==> src/rtl/ctrl_pkg.sv <==
// Shared definitions for the datapath microsequencer.
//   - state encodings (5-bit, legacy-compatible localparams)
//   - opcode and ALU function-select constants
//   - IR field bit positions
//   - ctrl_t: one registered control vector (all controller outputs)
package ctrl_pkg;

  localparam int STATE_W = 5;

  localparam logic [4:0] ST_F0  = 5'd0;
  localparam logic [4:0] ST_F1  = 5'd1;
  localparam logic [4:0] ST_F2  = 5'd2;
  localparam logic [4:0] ST_FW  = 5'd3;
  localparam logic [4:0] ST_DEC = 5'd4;
  localparam logic [4:0] ST_A0  = 5'd5;
  localparam logic [4:0] ST_A1  = 5'd6;
  localparam logic [4:0] ST_A2  = 5'd7;
  localparam logic [4:0] ST_A3  = 5'd8;
  localparam logic [4:0] ST_A4  = 5'd9;
  localparam logic [4:0] ST_L0  = 5'd10;
  localparam logic [4:0] ST_L1  = 5'd11;
  localparam logic [4:0] ST_L2  = 5'd12;
  localparam logic [4:0] ST_LW  = 5'd13;
  localparam logic [4:0] ST_L3  = 5'd14;
  localparam logic [4:0] ST_L4  = 5'd15;
  localparam logic [4:0] ST_S0  = 5'd16;
  localparam logic [4:0] ST_S1  = 5'd17;
  localparam logic [4:0] ST_S2  = 5'd18;
  localparam logic [4:0] ST_S3  = 5'd19;
  localparam logic [4:0] ST_S4  = 5'd20;
  localparam logic [4:0] ST_S5  = 5'd21;
  localparam logic [4:0] ST_SW  = 5'd22;
  localparam logic [4:0] ST_HLT = 5'd23;
  localparam logic [4:0] ST_FLT = 5'd24;

  localparam logic [3:0] OP_NOP  = 4'd0;
  localparam logic [3:0] OP_ADD  = 4'd1;
  localparam logic [3:0] OP_SUB  = 4'd2;
  localparam logic [3:0] OP_AND  = 4'd3;
  localparam logic [3:0] OP_OR   = 4'd4;
  localparam logic [3:0] OP_LD   = 4'd5;
  localparam logic [3:0] OP_ST   = 4'd6;
  localparam logic [3:0] OP_HALT = 4'd7;

  localparam logic [2:0] FNSEL_PASS = 3'b000;
  localparam logic [2:0] FNSEL_ADD  = 3'b100;
  localparam logic [2:0] FNSEL_SUB  = 3'b101;
  localparam logic [2:0] FNSEL_AND  = 3'b110;
  localparam logic [2:0] FNSEL_OR   = 3'b111;

  localparam int IR_OP_HI = 15;
  localparam int IR_OP_LO = 12;
  localparam int IR_RD_HI = 11;
  localparam int IR_RD_LO = 9;
  localparam int IR_RS_HI = 8;
  localparam int IR_RS_LO = 6;

  typedef struct packed {
    logic       lmar;
    logic       lt;
    logic       lpc;
    logic       lir;
    logic       lmdr;
    logic       ldx;
    logic       ldy;
    logic       tt;
    logic       tpc;
    logic       tp;
    logic       t2;
    logic       tmdr2x;
    logic       rmdri;
    logic       rmarx;
    logic       rdr;
    logic       wrr;
    logic [2:0] pa;
    logic [2:0] wpa;
    logic [2:0] fnsel;
    logic       mem_rd;
    logic       mem_wr;
    logic       halted;
    logic       fault;
  } ctrl_t;

  function automatic logic [2:0] fnsel_for_op(input logic [3:0] op);
    case (op)
      OP_ADD:  return FNSEL_ADD;
      OP_SUB:  return FNSEL_SUB;
      OP_AND:  return FNSEL_AND;
      OP_OR:   return FNSEL_OR;
      default: return FNSEL_PASS;
    endcase
  endfunction

endpackage

==> src/rtl/mem_wait_timer.sv <==
// Memory wait-state timer.
//   clk, rst (sync, active-low)
//   clr     : force count to 0 (held while not in a wait state)
//   en      : count one more cycle without mem_ready
//   count   : cycles spent waiting so far in the current wait state
//   expired : this is the last allowed wait cycle (count == LIMIT-1)
module mem_wait_timer #(
  parameter int CNT_W = 4,
  parameter int LIMIT = 15
) (
  input  logic             clk,
  input  logic             rst,
  input  logic             clr,
  input  logic             en,
  output logic [CNT_W-1:0] count,
  output logic             expired
);

  always_ff @(posedge clk) begin
    if (!rst)     count <= '0;
    else if (clr) count <= '0;
    else if (en)  count <= count + CNT_W'(1);
  end

  // The wait cycle with count == LIMIT-1 is the LIMIT-th one.
  assign expired = (count == CNT_W'(LIMIT - 1));

endmodule

==> src/rtl/datapath_controller.sv <==
// Moore microsequencer for the 16-bit bus datapath.
// Inputs : clk, rst (sync, active-low), run, ir[15:0], mem_ready
// Outputs: register load strobes, bus tristate enables, MDR source selects,
//          reg-bank read/write strobes and addresses, ALU fnsel,
//          mem_rd/mem_wr requests, sticky halted/fault flags.
//
// state | meaning
// F0    | idle / PC onto bus, wait for run
// F1    | MAR <- PC, X <- 2
// F2    | PC <- PC + 2
// FW    | instruction read wait
// DEC   | decode IR
// A0-A4 | ALU op: X <- rd, Y <- rs, rd <- X op Y
// L0-L4 | load: MAR <- rs, MDR <- M[MAR], rd <- MDR
// LW    | load read wait
// S0-S5 | store: MAR <- rs, MDR <- rd
// SW    | store write wait
// HLT   | halted until reset
// FLT   | fault until reset
module datapath_controller
  import ctrl_pkg::*;
#(
  parameter int WAIT_LIMIT = 15,
  parameter int CNT_W      = 4
) (
  input  logic        clk,
  input  logic        rst,
  input  logic        run,
  input  logic [15:0] ir,
  input  logic        mem_ready,
  output logic        lmar,
  output logic        lt,
  output logic        lpc,
  output logic        lir,
  output logic        lmdr,
  output logic        ldx,
  output logic        ldy,
  output logic        tt,
  output logic        tpc,
  output logic        tp,
  output logic        t2,
  output logic        tmdr2x,
  output logic        rmdri,
  output logic        rmarx,
  output logic        rdr,
  output logic        wrr,
  output logic [2:0]  pa,
  output logic [2:0]  wpa,
  output logic [2:0]  fnsel,
  output logic        mem_rd,
  output logic        mem_wr,
  output logic        halted,
  output logic        fault
);

  logic [STATE_W-1:0] state, state_next;
  ctrl_t              ctrl_q;
  logic [3:0]         op;
  logic [2:0]         rd_f, rs_f;
  logic               in_wait, expired;
  logic [CNT_W-1:0]   wait_count;
  logic               unused_bits;

  // IR is a datapath register that stays stable until the next lir.
  assign op   = ir[IR_OP_HI:IR_OP_LO];
  assign rd_f = ir[IR_RD_HI:IR_RD_LO];
  assign rs_f = ir[IR_RS_HI:IR_RS_LO];
  assign unused_bits = ^{ir[5:0], wait_count};

  assign in_wait = (state == ST_FW) || (state == ST_LW) || (state == ST_SW);

  mem_wait_timer #(.CNT_W(CNT_W), .LIMIT(WAIT_LIMIT)) u_timer (
    .clk     (clk),
    .rst     (rst),
    .clr     (!in_wait),
    .en      (in_wait && !mem_ready),
    .count   (wait_count),
    .expired (expired)
  );

  always_comb begin
    state_next = state;
    case (state)
      ST_F0:  if (run) state_next = ST_F1;
      ST_F1:  state_next = ST_F2;
      ST_F2:  state_next = ST_FW;
      ST_FW:  if (mem_ready) state_next = ST_DEC;
              else if (expired) state_next = ST_FLT;
      ST_DEC: begin
        case (op)
          OP_ADD, OP_SUB, OP_AND, OP_OR: state_next = ST_A0;
          OP_LD:   state_next = ST_L0;
          OP_ST:   state_next = ST_S0;
          OP_NOP:  state_next = ST_F0;
          OP_HALT: state_next = ST_HLT;
          default: state_next = ST_FLT;
        endcase
      end
      ST_A0:  state_next = ST_A1;
      ST_A1:  state_next = ST_A2;
      ST_A2:  state_next = ST_A3;
      ST_A3:  state_next = ST_A4;
      ST_A4:  state_next = ST_F0;
      ST_L0:  state_next = ST_L1;
      ST_L1:  state_next = ST_L2;
      ST_L2:  state_next = ST_LW;
      ST_LW:  if (mem_ready) state_next = ST_L3;
              else if (expired) state_next = ST_FLT;
      ST_L3:  state_next = ST_L4;
      ST_L4:  state_next = ST_F0;
      ST_S0:  state_next = ST_S1;
      ST_S1:  state_next = ST_S2;
      ST_S2:  state_next = ST_S3;
      ST_S3:  state_next = ST_S4;
      ST_S4:  state_next = ST_S5;
      ST_S5:  state_next = ST_SW;
      ST_SW:  if (mem_ready) state_next = ST_F0;
              else if (expired) state_next = ST_FLT;
      ST_HLT: state_next = ST_HLT;
      ST_FLT: state_next = ST_FLT;
      default: state_next = ST_FLT;
    endcase
  end

  // Control vector for a state. IR and MDR loads are held through the whole
  // wait state, so the final load lands on the edge where mem_ready is seen
  // and datain is valid.
  function automatic ctrl_t decode(input logic [STATE_W-1:0] st,
                                   input logic [3:0] opc,
                                   input logic [2:0] rd,
                                   input logic [2:0] rs);
    ctrl_t c;
    c = '0;
    case (st)
      ST_F0:  begin c.tpc = 1'b1; c.ldy = 1'b1; end
      ST_F1:  begin c.fnsel = FNSEL_PASS; c.lmar = 1'b1; c.t2 = 1'b1; c.ldx = 1'b1; end
      ST_F2:  begin c.fnsel = FNSEL_ADD; c.lpc = 1'b1; end
      ST_FW:  begin c.mem_rd = 1'b1; c.lir = 1'b1; end
      ST_A0:  begin c.pa = rd; c.rdr = 1'b1; end
      ST_A1:  begin c.tp = 1'b1; c.ldx = 1'b1; end
      ST_A2:  begin c.pa = rs; c.rdr = 1'b1; end
      ST_A3:  begin c.tp = 1'b1; c.ldy = 1'b1; end
      ST_A4:  begin c.fnsel = fnsel_for_op(opc); c.wpa = rd; c.wrr = 1'b1; end
      ST_L0:  begin c.pa = rs; c.rdr = 1'b1; end
      ST_L1:  begin c.tp = 1'b1; c.ldy = 1'b1; end
      ST_L2:  begin c.fnsel = FNSEL_PASS; c.lmar = 1'b1; end
      ST_LW:  begin c.mem_rd = 1'b1; c.rmarx = 1'b1; c.lmdr = 1'b1; end
      ST_L3:  begin c.tmdr2x = 1'b1; c.ldy = 1'b1; end
      ST_L4:  begin c.fnsel = FNSEL_PASS; c.wpa = rd; c.wrr = 1'b1; end
      ST_S0:  begin c.pa = rs; c.rdr = 1'b1; end
      ST_S1:  begin c.tp = 1'b1; c.ldy = 1'b1; end
      ST_S2:  begin c.fnsel = FNSEL_PASS; c.lmar = 1'b1; end
      ST_S3:  begin c.pa = rd; c.rdr = 1'b1; end
      ST_S4:  begin c.tp = 1'b1; c.ldy = 1'b1; end
      ST_S5:  begin c.fnsel = FNSEL_PASS; c.rmdri = 1'b1; c.lmdr = 1'b1; end
      ST_SW:  c.mem_wr = 1'b1;
      ST_HLT: c.halted = 1'b1;
      ST_FLT: c.fault = 1'b1;
      default: c = '0;
    endcase
    return c;
  endfunction

  // Outputs are registered from the next state so they line up with the
  // state register in the same cycle.
  always_ff @(posedge clk) begin
    if (!rst) begin
      state  <= ST_F0;
      ctrl_q <= '0;
    end else begin
      state  <= state_next;
      ctrl_q <= decode(state_next, op, rd_f, rs_f);
    end
  end

  assign lmar   = ctrl_q.lmar;
  assign lt     = ctrl_q.lt;
  assign lpc    = ctrl_q.lpc;
  assign lir    = ctrl_q.lir;
  assign lmdr   = ctrl_q.lmdr;
  assign ldx    = ctrl_q.ldx;
  assign ldy    = ctrl_q.ldy;
  assign tt     = ctrl_q.tt;
  assign tpc    = ctrl_q.tpc;
  assign tp     = ctrl_q.tp;
  assign t2     = ctrl_q.t2;
  assign tmdr2x = ctrl_q.tmdr2x;
  assign rmdri  = ctrl_q.rmdri;
  assign rmarx  = ctrl_q.rmarx;
  assign rdr    = ctrl_q.rdr;
  assign wrr    = ctrl_q.wrr;
  assign pa     = ctrl_q.pa;
  assign wpa    = ctrl_q.wpa;
  assign fnsel  = ctrl_q.fnsel;
  assign mem_rd = ctrl_q.mem_rd;
  assign mem_wr = ctrl_q.mem_wr;
  assign halted = ctrl_q.halted;
  assign fault  = ctrl_q.fault;

endmodule

==> config.mk <==
export PLATFORM = ihp-sg13g2
export DESIGN_NAME = datapath_controller
export DESIGN_NICKNAME = d
export VERILOG_FILES = /design/src/rtl/ctrl_pkg.sv /design/src/rtl/mem_wait_timer.sv /design/src/rtl/datapath_controller.sv
export SDC_FILE = /design/constraint.sdc
export NUM_CORES = 1
export LEC_CHECK = 0
export ABC_AREA = 1
export BUFFER_PORTS_ARGS = -buffer_cell sg13g2_buf_2
export CAP_MARGIN = 20
export CORE_MARGIN = 20
export CORE_UTILIZATION = 55
export CTS_CLUSTER_DIAMETER = 100
export CTS_CLUSTER_SIZE = 5
export DETAILED_ROUTE_END_ITERATION = 12
export HOLD_SLACK_MARGIN = 0.1
export PLACE_DENSITY = 0.86
export SLEW_MARGIN = 20
export SYNTH_ARGS = -nofsm -noshare
export SYNTH_HDL_FRONTEND = slang
export SYNTH_SLANG_ARGS = --single-unit
export TNS_END_PERCENT = 50
==> constraint.sdc <==
create_clock -name clk -period 1.77 [get_ports clk]
set_input_delay 0.0885 -clock clk [delete_from_list [all_inputs] [get_ports clk]]
set_output_delay 0.0885 -clock clk [all_outputs]
set_load 0.005 [all_outputs]
==> metrics.txt, run 1 <==
Post-Synthesis Cells=273; Syn Area/Cell=13.9 sq um; die area=0.0151 sq mm; Hold Slack=0.116 ns; CTS Root Cell=buf_4; Final Hold Vio Count=0; critical path class=register to register; Hold Crit Class=input pin to register; first-pass GRT wire length=11300 um; WP data required=1.87 ns; Slew Limit Fails=0; FP Rows=21; NumNets Final=386; CORE AREA=0.00655 sq mm; Finished Layout Cells=368; final wirelength=6940 um; number of diodes=0; most used cell, CP=nor2_1; initial antenna violation count=0; total clock sinks=36; well tap count=0; Netlist cell types=27; clock transition at the registers of the reported paths=0.04 ns; share of cells above drive strength 1=0.283; Critical Path Fanout Max=8; crit share post-route=0.891; Ys Warns=1; initial core utilization=0.578; CTS tree=done; max-fanout violation count=0; Seq cells post-synth=36; DRC viols=0; number of detailed-route iterations in the first pass=4; Inst Count DP=349; ANT nets after route=0; Via Count=1904; max frequency=0.634 GHz; Avg Vias per Cell=5.17; Crit-path slowest cell=dfrbpq_1; Buffers on Ports=40; Crit path arrival time=1.67 ns; remaining global-route overflow=0; PwrDens=452 mW/mm^2; Clock Tree Buf Depth=2; Clk Latency, worst-skew pair=0.22 ns; setup TNS=0 ns; Peak VDD IR=4.13 mV; Final setup viols=0; sequential area share after synthesis=0.466; # H-tree levels=3; Die Ht=123 um; drt initial violations=91; CP Capture Type=register; maximum number of pins on one net before global-route repair=9; Worst setup SP type=register; CP peak stage delay=0.27 ns; WL/cell=18.9 um; clock buffer count from CTS=9; Final min period=1.58 ns; most common cell after layout, fill and taps aside=nor2_1; Max transition margin=0.921; critical path, cell by cell=inv_2 > buf_1 > nor2_2 > nor2_1 > nand2b_1 > nor2_1 > nand2_1 > nor2_2 > nand2_2 > nor3_2 > nor2b_2 > nor2b_1 > nor2_1 > nor2_1; pre-CTS WS=0.241 ns; Final Power=2.10 mW; max_cap viols=0; Die W=123 um; RSZ-0062 raised after global routing=no; status=completed; Area growth, synth to finish=22.7%; vias in the first global route=1918; leak pwr=143 nW; area of the mapped netlist=0.00379 sq mm; HPWL after DPL=5600 um; Final Skew=0.00405 ns; Slew @ Worst Pin=0.198 ns; RePlAce Congestion=0.505; PnR worst setup slack=0.193 ns; I/O pin count=49; most frequent cells in the layout=50 x nor2_1, 40 x buf_2, 36 x dfrbpq_1, 36 x tiehi, 33 x inv_1; Total Routing Usage GR=0.0657
## critical path, delay by kind of cell, from the launching register on
family | cells | cell delay (ns)
and+or+nand+nor | 12 | 0.92
DFF | 1 | 0.27
buffers and inverters | 2 | 0.27
## what timing repair did
action | 4_1_cts | 5_1_grt
endpoints found under the hold margin | 9 | 1
setup buffers | 0 | 0
endpoints found under the setup margin | 0 | 0
hold buffers | 5 | 1
gates resized for setup | 0 | 0
## synthesized netlist by cell type
cell type  count  share of area
nor3_1         6          0.014
nand4_1        2         0.0057
nor2b_2        2         0.0067
nor3_2         4          0.017
a21oi_2        1         0.0038
inv_2          9          0.017
a21oi_1       16          0.038
nand3_1       19          0.045
inv_4          3         0.0086
inv_1         29          0.042
buf_1          3         0.0057
nand2b_1       3         0.0072
nor2_1        50          0.096
tiehi          1         0.0019
nor2b_1       14          0.034
nand3b_1       1         0.0034
nor4_1         2         0.0057
o21ai_1        3         0.0072
buf_8          1         0.0062
nand2_2       17          0.049
dfrbpq_1      36           0.47
inv_8          1         0.0048
a21o_1         1         0.0034
tielo          1         0.0019
or2_1          1         0.0024
nor2_2        18          0.052
nand2_1       29          0.056
## metrics by stage
step	cell area, sq um	util
2_1_floorplan	4050	-
3_3_place_gp	4400	0.671
3_5_place_dp	4400	0.671
4_1_cts	4630	0.707
5_1_grt	4650	0.709
6_report	4650	0.709
## worst paths after layout
check / start / end / slack, ns / cells past startpoint
max reg2reg: state[4] / pa[1] / 0.19 / 14
min: ir[14] / fnsel[0] / 0.12 / 4
max: state[4] / pa[1] / 0.19 / 14
min reg2reg: u_timer.count[3] / u_timer.count[3] / 0.32 / 2
## sequential cells by signal (all words and copies together), names as in the netlist, 3 cells and up
register / count
state: 5
u_timer.count: 4
fnsel: 3
pa: 3
wpa: 3
## logic make-up after synthesis
kind of cell,synth area share
and+or+nand+nor,0.394
DFF,0.466
buffers and inverters,0.0843
AOI/OAI and AO/OA,0.0527
other,0.00383
## where the power goes
part           total [mW]  switching [mW]  internal, mW
sequential           1.26          0.0412          1.22
combinational       0.477           0.309         0.168
clock               0.367           0.174         0.193
## area by class of cell
| cell class | count | area [sq um] |
|---|---|---|
| fill | 331 | 1910 |
| multi-input combinational | 189 | 1690 |
| timing repair buffer | 50 | 490 |
| tie | 38 | 276 |
| clock buffer | 9 | 131 |
| clock inverter | 4 | 21.8 |
| sequential | 36 | 1760 |
| inverter | 42 | 274 |
## routing by layer
metal,GRT usage,wire [um],vias up,share of wire
Metal5,0,0,-,0
Metal4,0,253,0,0.036
Metal1,-,-,1021,-
Metal3,0.0881,2600,45,0.37
Metal2,0.188,4080,838,0.59
Note: power is estimated with default switching activity, not from simulation.
==> run 2, diff against run 1 <==
- BUFFER_PORTS_ARGS: -buffer_cell sg13g2_buf_2 -> default
- DONT_BUFFER_PORTS: default -> 1
- PLACE_DENSITY: 0.86 -> 0.78
==> metrics.txt, run 2 (same netlist as run 1, synthesis figures left out) <==
status=completed; Total Routing Usage GR=0.0650; fill count=337; Via Count=1833; WL/cell=20.6 um; reg2reg end=pa[1]; max_cap viols=0; PwrDens=467 mW/mm^2; max frequency=0.611 GHz; initial core utilization=0.578; Final Power=2.07 mW; critical path class=register to register; top flop regs=state x5, u_timer.count x4; first-pass GRT wire length=11000 um; share of cells above drive strength 1=0.193; maximum number of pins on one net before global-route repair=9; Crit path arrival time=1.72 ns; Biggest register=state; number of diodes=0; reg-to-reg slack, setup=0.13 ns; CORE AREA=0.00655 sq mm; RePlAce Congestion=0.520; Slew Limit Fails=0; total clock sinks=36; FP Rows=21; Final setup viols=0; most used cell, CP=nor2_1; Avg Vias per Cell=5.44; critical path, cell by cell=nor2_2 > nand2_2 > nor2_1 > nor2_1 > nand2b_1 > nor2_1 > nand2_1 > nor2_2 > inv_1 > nor2_2 > a21oi_2 > nand2_2 > nand2_2 > nor2_1; Clock Tree Buf Depth=2; Hold Path Depth=4; Peak VDD IR=4.10 mV; number of detailed-route iterations in the first pass=4; CTS Root Cell=buf_4; # H-tree levels=3; remaining global-route overflow=0; WP data required=1.85 ns; crit share post-route=0.924; R2R depth=14; CP peak stage delay=0.30 ns; Area growth, synth to finish=17.0%; Final Hold Vio Count=0; Multi-input gate area=0.00169 sq mm; Hold Crit Class=input pin to register; Final Skew=0.00518 ns; Clk Latency, worst-skew pair=0.22 ns; Final min period=1.64 ns; die area=0.0151 sq mm; Die Ht=123 um; Slew @ Worst Pin=0.204 ns; ANT nets after route=0; RSZ-0062 raised after global routing=no; Crit. Startpoint=state[2]; leak pwr=156 nW; Finished Layout Cells=337; final wirelength=6940 um; Crit-path slowest cell=dfrbpq_1; CTS tree=done; DRC viols=0; vias in the first global route=1740; HP Start=run; clock transition at the registers of the reported paths=0.04 ns; final core utilization=0.676; HPWL after DPL=5310 um; Die W=123 um; well tap count=0; max reg flops=5; Hold Slack=0.121 ns; storage element area=0.00176 sq mm; CP Capture Type=register; max-fanout violation count=0; most frequent cells in the layout=50 x nor2_1, 36 x dfrbpq_1, 36 x tiehi; initial antenna violation count=0; Inst Count DP=309; setup TNS=0 ns; Worst setup SP type=register; I/O pin count=49; Critical Path Fanout Max=7; Max transition margin=0.919; WHS Endpoint=t2; NumNets Final=355; drt initial violations=103; clock buffer count from CTS=9; most common cell after layout, fill and taps aside=nor2_1; setup fix buffers added after clock tree synthesis=0; RR Startpoint=state[2]; Buffers on Ports=0
==> run 2: how the worst max path moves through the flow <==
stage,slack (ns),cells after the start,to
after floorplan,0.52,14,pa[0]
after global placement,0.26,14,pa[1]
after detailed placement,0.21,14,pa[1]
after CTS,0.20,14,pa[1]
after global routing,0.02,14,pa[1]
final,0.13,14,pa[1]
==> run 2: area by class of cell <==
cell class                 count  area share
clock buffer                   9      0.0295
clock inverter                 4     0.00491
inverter                      42      0.0618
multi-input combinational    189       0.381
sequential                    36       0.398
tie                           38      0.0622
timing repair buffer          19      0.0622
==> run 2: timing repair <==
| action | CTS | global route |
|---|---|---|
| endpoints found under the hold margin | 16 | 0 |
| hold buffers | 15 | 0 |
| resized for setup | 0 | 0 |
==> run 2: per-stage QoR <==
step / worst slack, ns / cell area (sq um)
CTS: 0.198 / 4430
global placement: 0.261 / 4040
global route: 0.0169 / 4430
floorplan: 0.516 / 4050
detailed placement: 0.212 / 4040
finish: 0.134 / 4430
==> run 2: per-layer routing <==
layer	up-vias	track usage	wire length, um
Metal1	957	-	-
Metal5	-	0	32
Metal2	801	0.184	3840
Metal3	73	0.0879	2670
Metal4	2	0.00123	398
==> run 2: power breakdown <==
group / switching [mW] / internal (mW) / total, mW
logic: 0.290 / 0.142 / 0.432
registers: 0.0485 / 1.22 / 1.27
clock network: 0.179 / 0.193 / 0.372
==> run 2: worst max-delay path, delay by kind of cell (launching register included) <==
kind	cells	cell delay, ns
AND/OR/NAND/NOR	12	1.00
flip-flops	1	0.30
buffers and inverters	1	0.09
AO/OA/AOI/OAI	1	0.09
==> run 3, diff against run 2 <==
- ABC_AREA: 1 -> default
==> metrics.txt, run 3 <==
Final min period=1.66 ns; initial antenna violation count=0; FP Rows=20; remaining global-route overflow=0; RSZ-0062 raised after global routing=no; drt initial violations=177; Yosys top cell area share=0.476; first-pass GRT wire length=11000 um; Final setup viols=0; Avg Vias per Cell=5.90; leak pwr=131 nW; count leader, synth=dfrbpq_1; PnR worst setup slack=0.111 ns; Area growth, synth to finish=19.1%; top layer reached by signal wires=Metal5; Netlist cell types=34; Die W=122 um; Biggest register=state; setup TNS=0 ns; DRC viols=0; WL/cell=23.0 um; Hold Slack=0.103 ns; Buffers on Ports=0; Via Count=1857; I/O pin count=49; well tap count=0; PwrDens=391 mW/mm^2; max_cap viols=0; Slew @ Worst Pin=0.309 ns; ranking of synthesized cells by area=dfrbpq_1 48%, nor3_1 4.4%, nor2_1 4.3%; final wirelength=7260 um; number of detailed-route iterations in the first pass=4; share of cells above drive strength 1=0.0571; max frequency=0.603 GHz; maximum number of pins on one net before global-route repair=13; Post-Synthesis Cells=238; Slew Limit Fails=0; Critical Path Fanout Max=8; Max transition margin=0.877; max-fanout violation count=0; status=completed; top flop regs=state x5, u_timer.count x4; final core utilization=0.714; NumNets Final=333; Crit path arrival time=1.76 ns; Worst setup SP type=register; Clk Latency, worst-skew pair=0.24 ns; RePlAce Congestion=0.486; sequential area share after synthesis=0.476; Final Power=1.72 mW; initial core utilization=0.600; die area=0.0149 sq mm; Detail Route Metal4 WL=363 um; area of the mapped netlist=0.00370 sq mm; WP data required=1.88 ns; ANT nets after route=0; Clock Tree Buf Depth=2; max reg flops=5; clock transition at the registers of the reported paths=0.05 ns; pre-CTS WS=0.144 ns; vias in the first global route=1841; clock buffer count from CTS=9; Peak VDD IR=2.87 mV; CP Capture Type=register; Final Hold Vio Count=0; Post-synth top cells=36 x dfrbpq_1, 22 x nor2_1, 18 x nor3_1; Ys Warns=1; CORE AREA=0.00617 sq mm; Total Routing Usage GR=0.0683; Synth area leader=dfrbpq_1; Metal3 wire length=3040 um; CTS Root Cell=buf_4; Most used DFF post-synth=dfrbpq_1; number of diodes=0; crit share post-route=0.937; total clock sinks=36; # H-tree levels=3; fill count=296; critical path class=register to register; Syn Area/Cell=15.6 sq um; CTS tree=done; Seq cells post-synth=36; HPWL after DPL=5220 um; most frequent cells in the layout=36 x dfrbpq_1, 36 x tiehi, 26 x buf_1; Final Skew=0.0182 ns; Die Ht=122 um; Hold Crit Class=input pin to register; Metal2 WL=3840 um
## run 3: cell count changes in the layout (fill, tap and decap cells not counted), moves of 9 or more
cell / before / now
o21ai_1: 3 / 15
nor2_2: 18 / 0
nand2_2: 17 / 0
nor2_1: 50 / 22
inv_1: 33 / 17
nor3_1: 6 / 18
buf_1: 3 / 26
inv_2: 9 / 0
nand2_1: 29 / 13
nand3_1: 19 / 8
and2_1: 0 / 10
## run 3: worst max-delay path: stages, from the launching register on
cell and delay (ns):
dfrbpq_1 0.29, buf_2 0.18, nor2_1 0.09, a22oi_1 0.11
o21ai_1 0.08, a221oi_1 0.19, nor2b_2 0.19, nand4_1 0.17
nand2_1 0.11, a21o_1 0.12
## run 3: layout make-up
class	count	area, sq um	area share
flip-flops and latches	36	1760	0.400
multi-input cells	172	1690	0.382
repair buffers	43	459	0.104
tie cells	38	276	0.0626
clock buffers	9	131	0.0296
inverters	13	70.8	0.0161
clock inverters	4	21.8	0.00494
## run 3: routing by layer
| layer | global-route usage | up-vias |
|---|---|---|
| Metal4 | 0.00518 | 2 |
| Metal2 | 0.175 | 820 |
| Metal5 | 0 | - |
| Metal1 | - | 960 |
| Metal3 | 0.103 | 75 |
## run 3: path summary, 6_finish.rpt
| kind | startpoint | to | slack (ns) | depth (start not counted) |
|---|---|---|---|---|
| min | mem_ready | lir | 0.10 | 3 |
| max reg2reg | state[3] | pa[2] | 0.11 | 9 |
| max | state[3] | pa[2] | 0.11 | 9 |
| min reg2reg | u_timer.count[0] | u_timer.count[0] | 0.34 | 2 |
## run 3: where the power goes
part,switching [mW],internal (mW)
clock,0.198,0.193
sequential,0.0118,1.13
combinational,0.106,0.0777
total,0.316,1.41
## run 3: timing repair
| action | CTS | global route |
|---|---|---|
| gates resized for setup | 0 | 2 |
| endpoints found under the hold margin | 28 | 0 |
| hold buffers | 14 | 0 |
| endpoints found under the setup margin | 0 | 5 |
| setup buffers | 0 | 1 |
## run 3: metrics by stage
step	cell area (sq um)	std cells
detailed placement	4000	285
floorplan	3960	274
finish	4410	315
global placement	4000	285
global route	4410	315
CTS	4380	312
## run 3: logic make-up after synthesis
kind of cell,count (synthesis),synth area share
xor+xnor,7,0.0275
simple gates,119,0.296
other cells,2,0.00392
buf+inv,28,0.0657
compound gates,46,0.131
flops,36,0.476
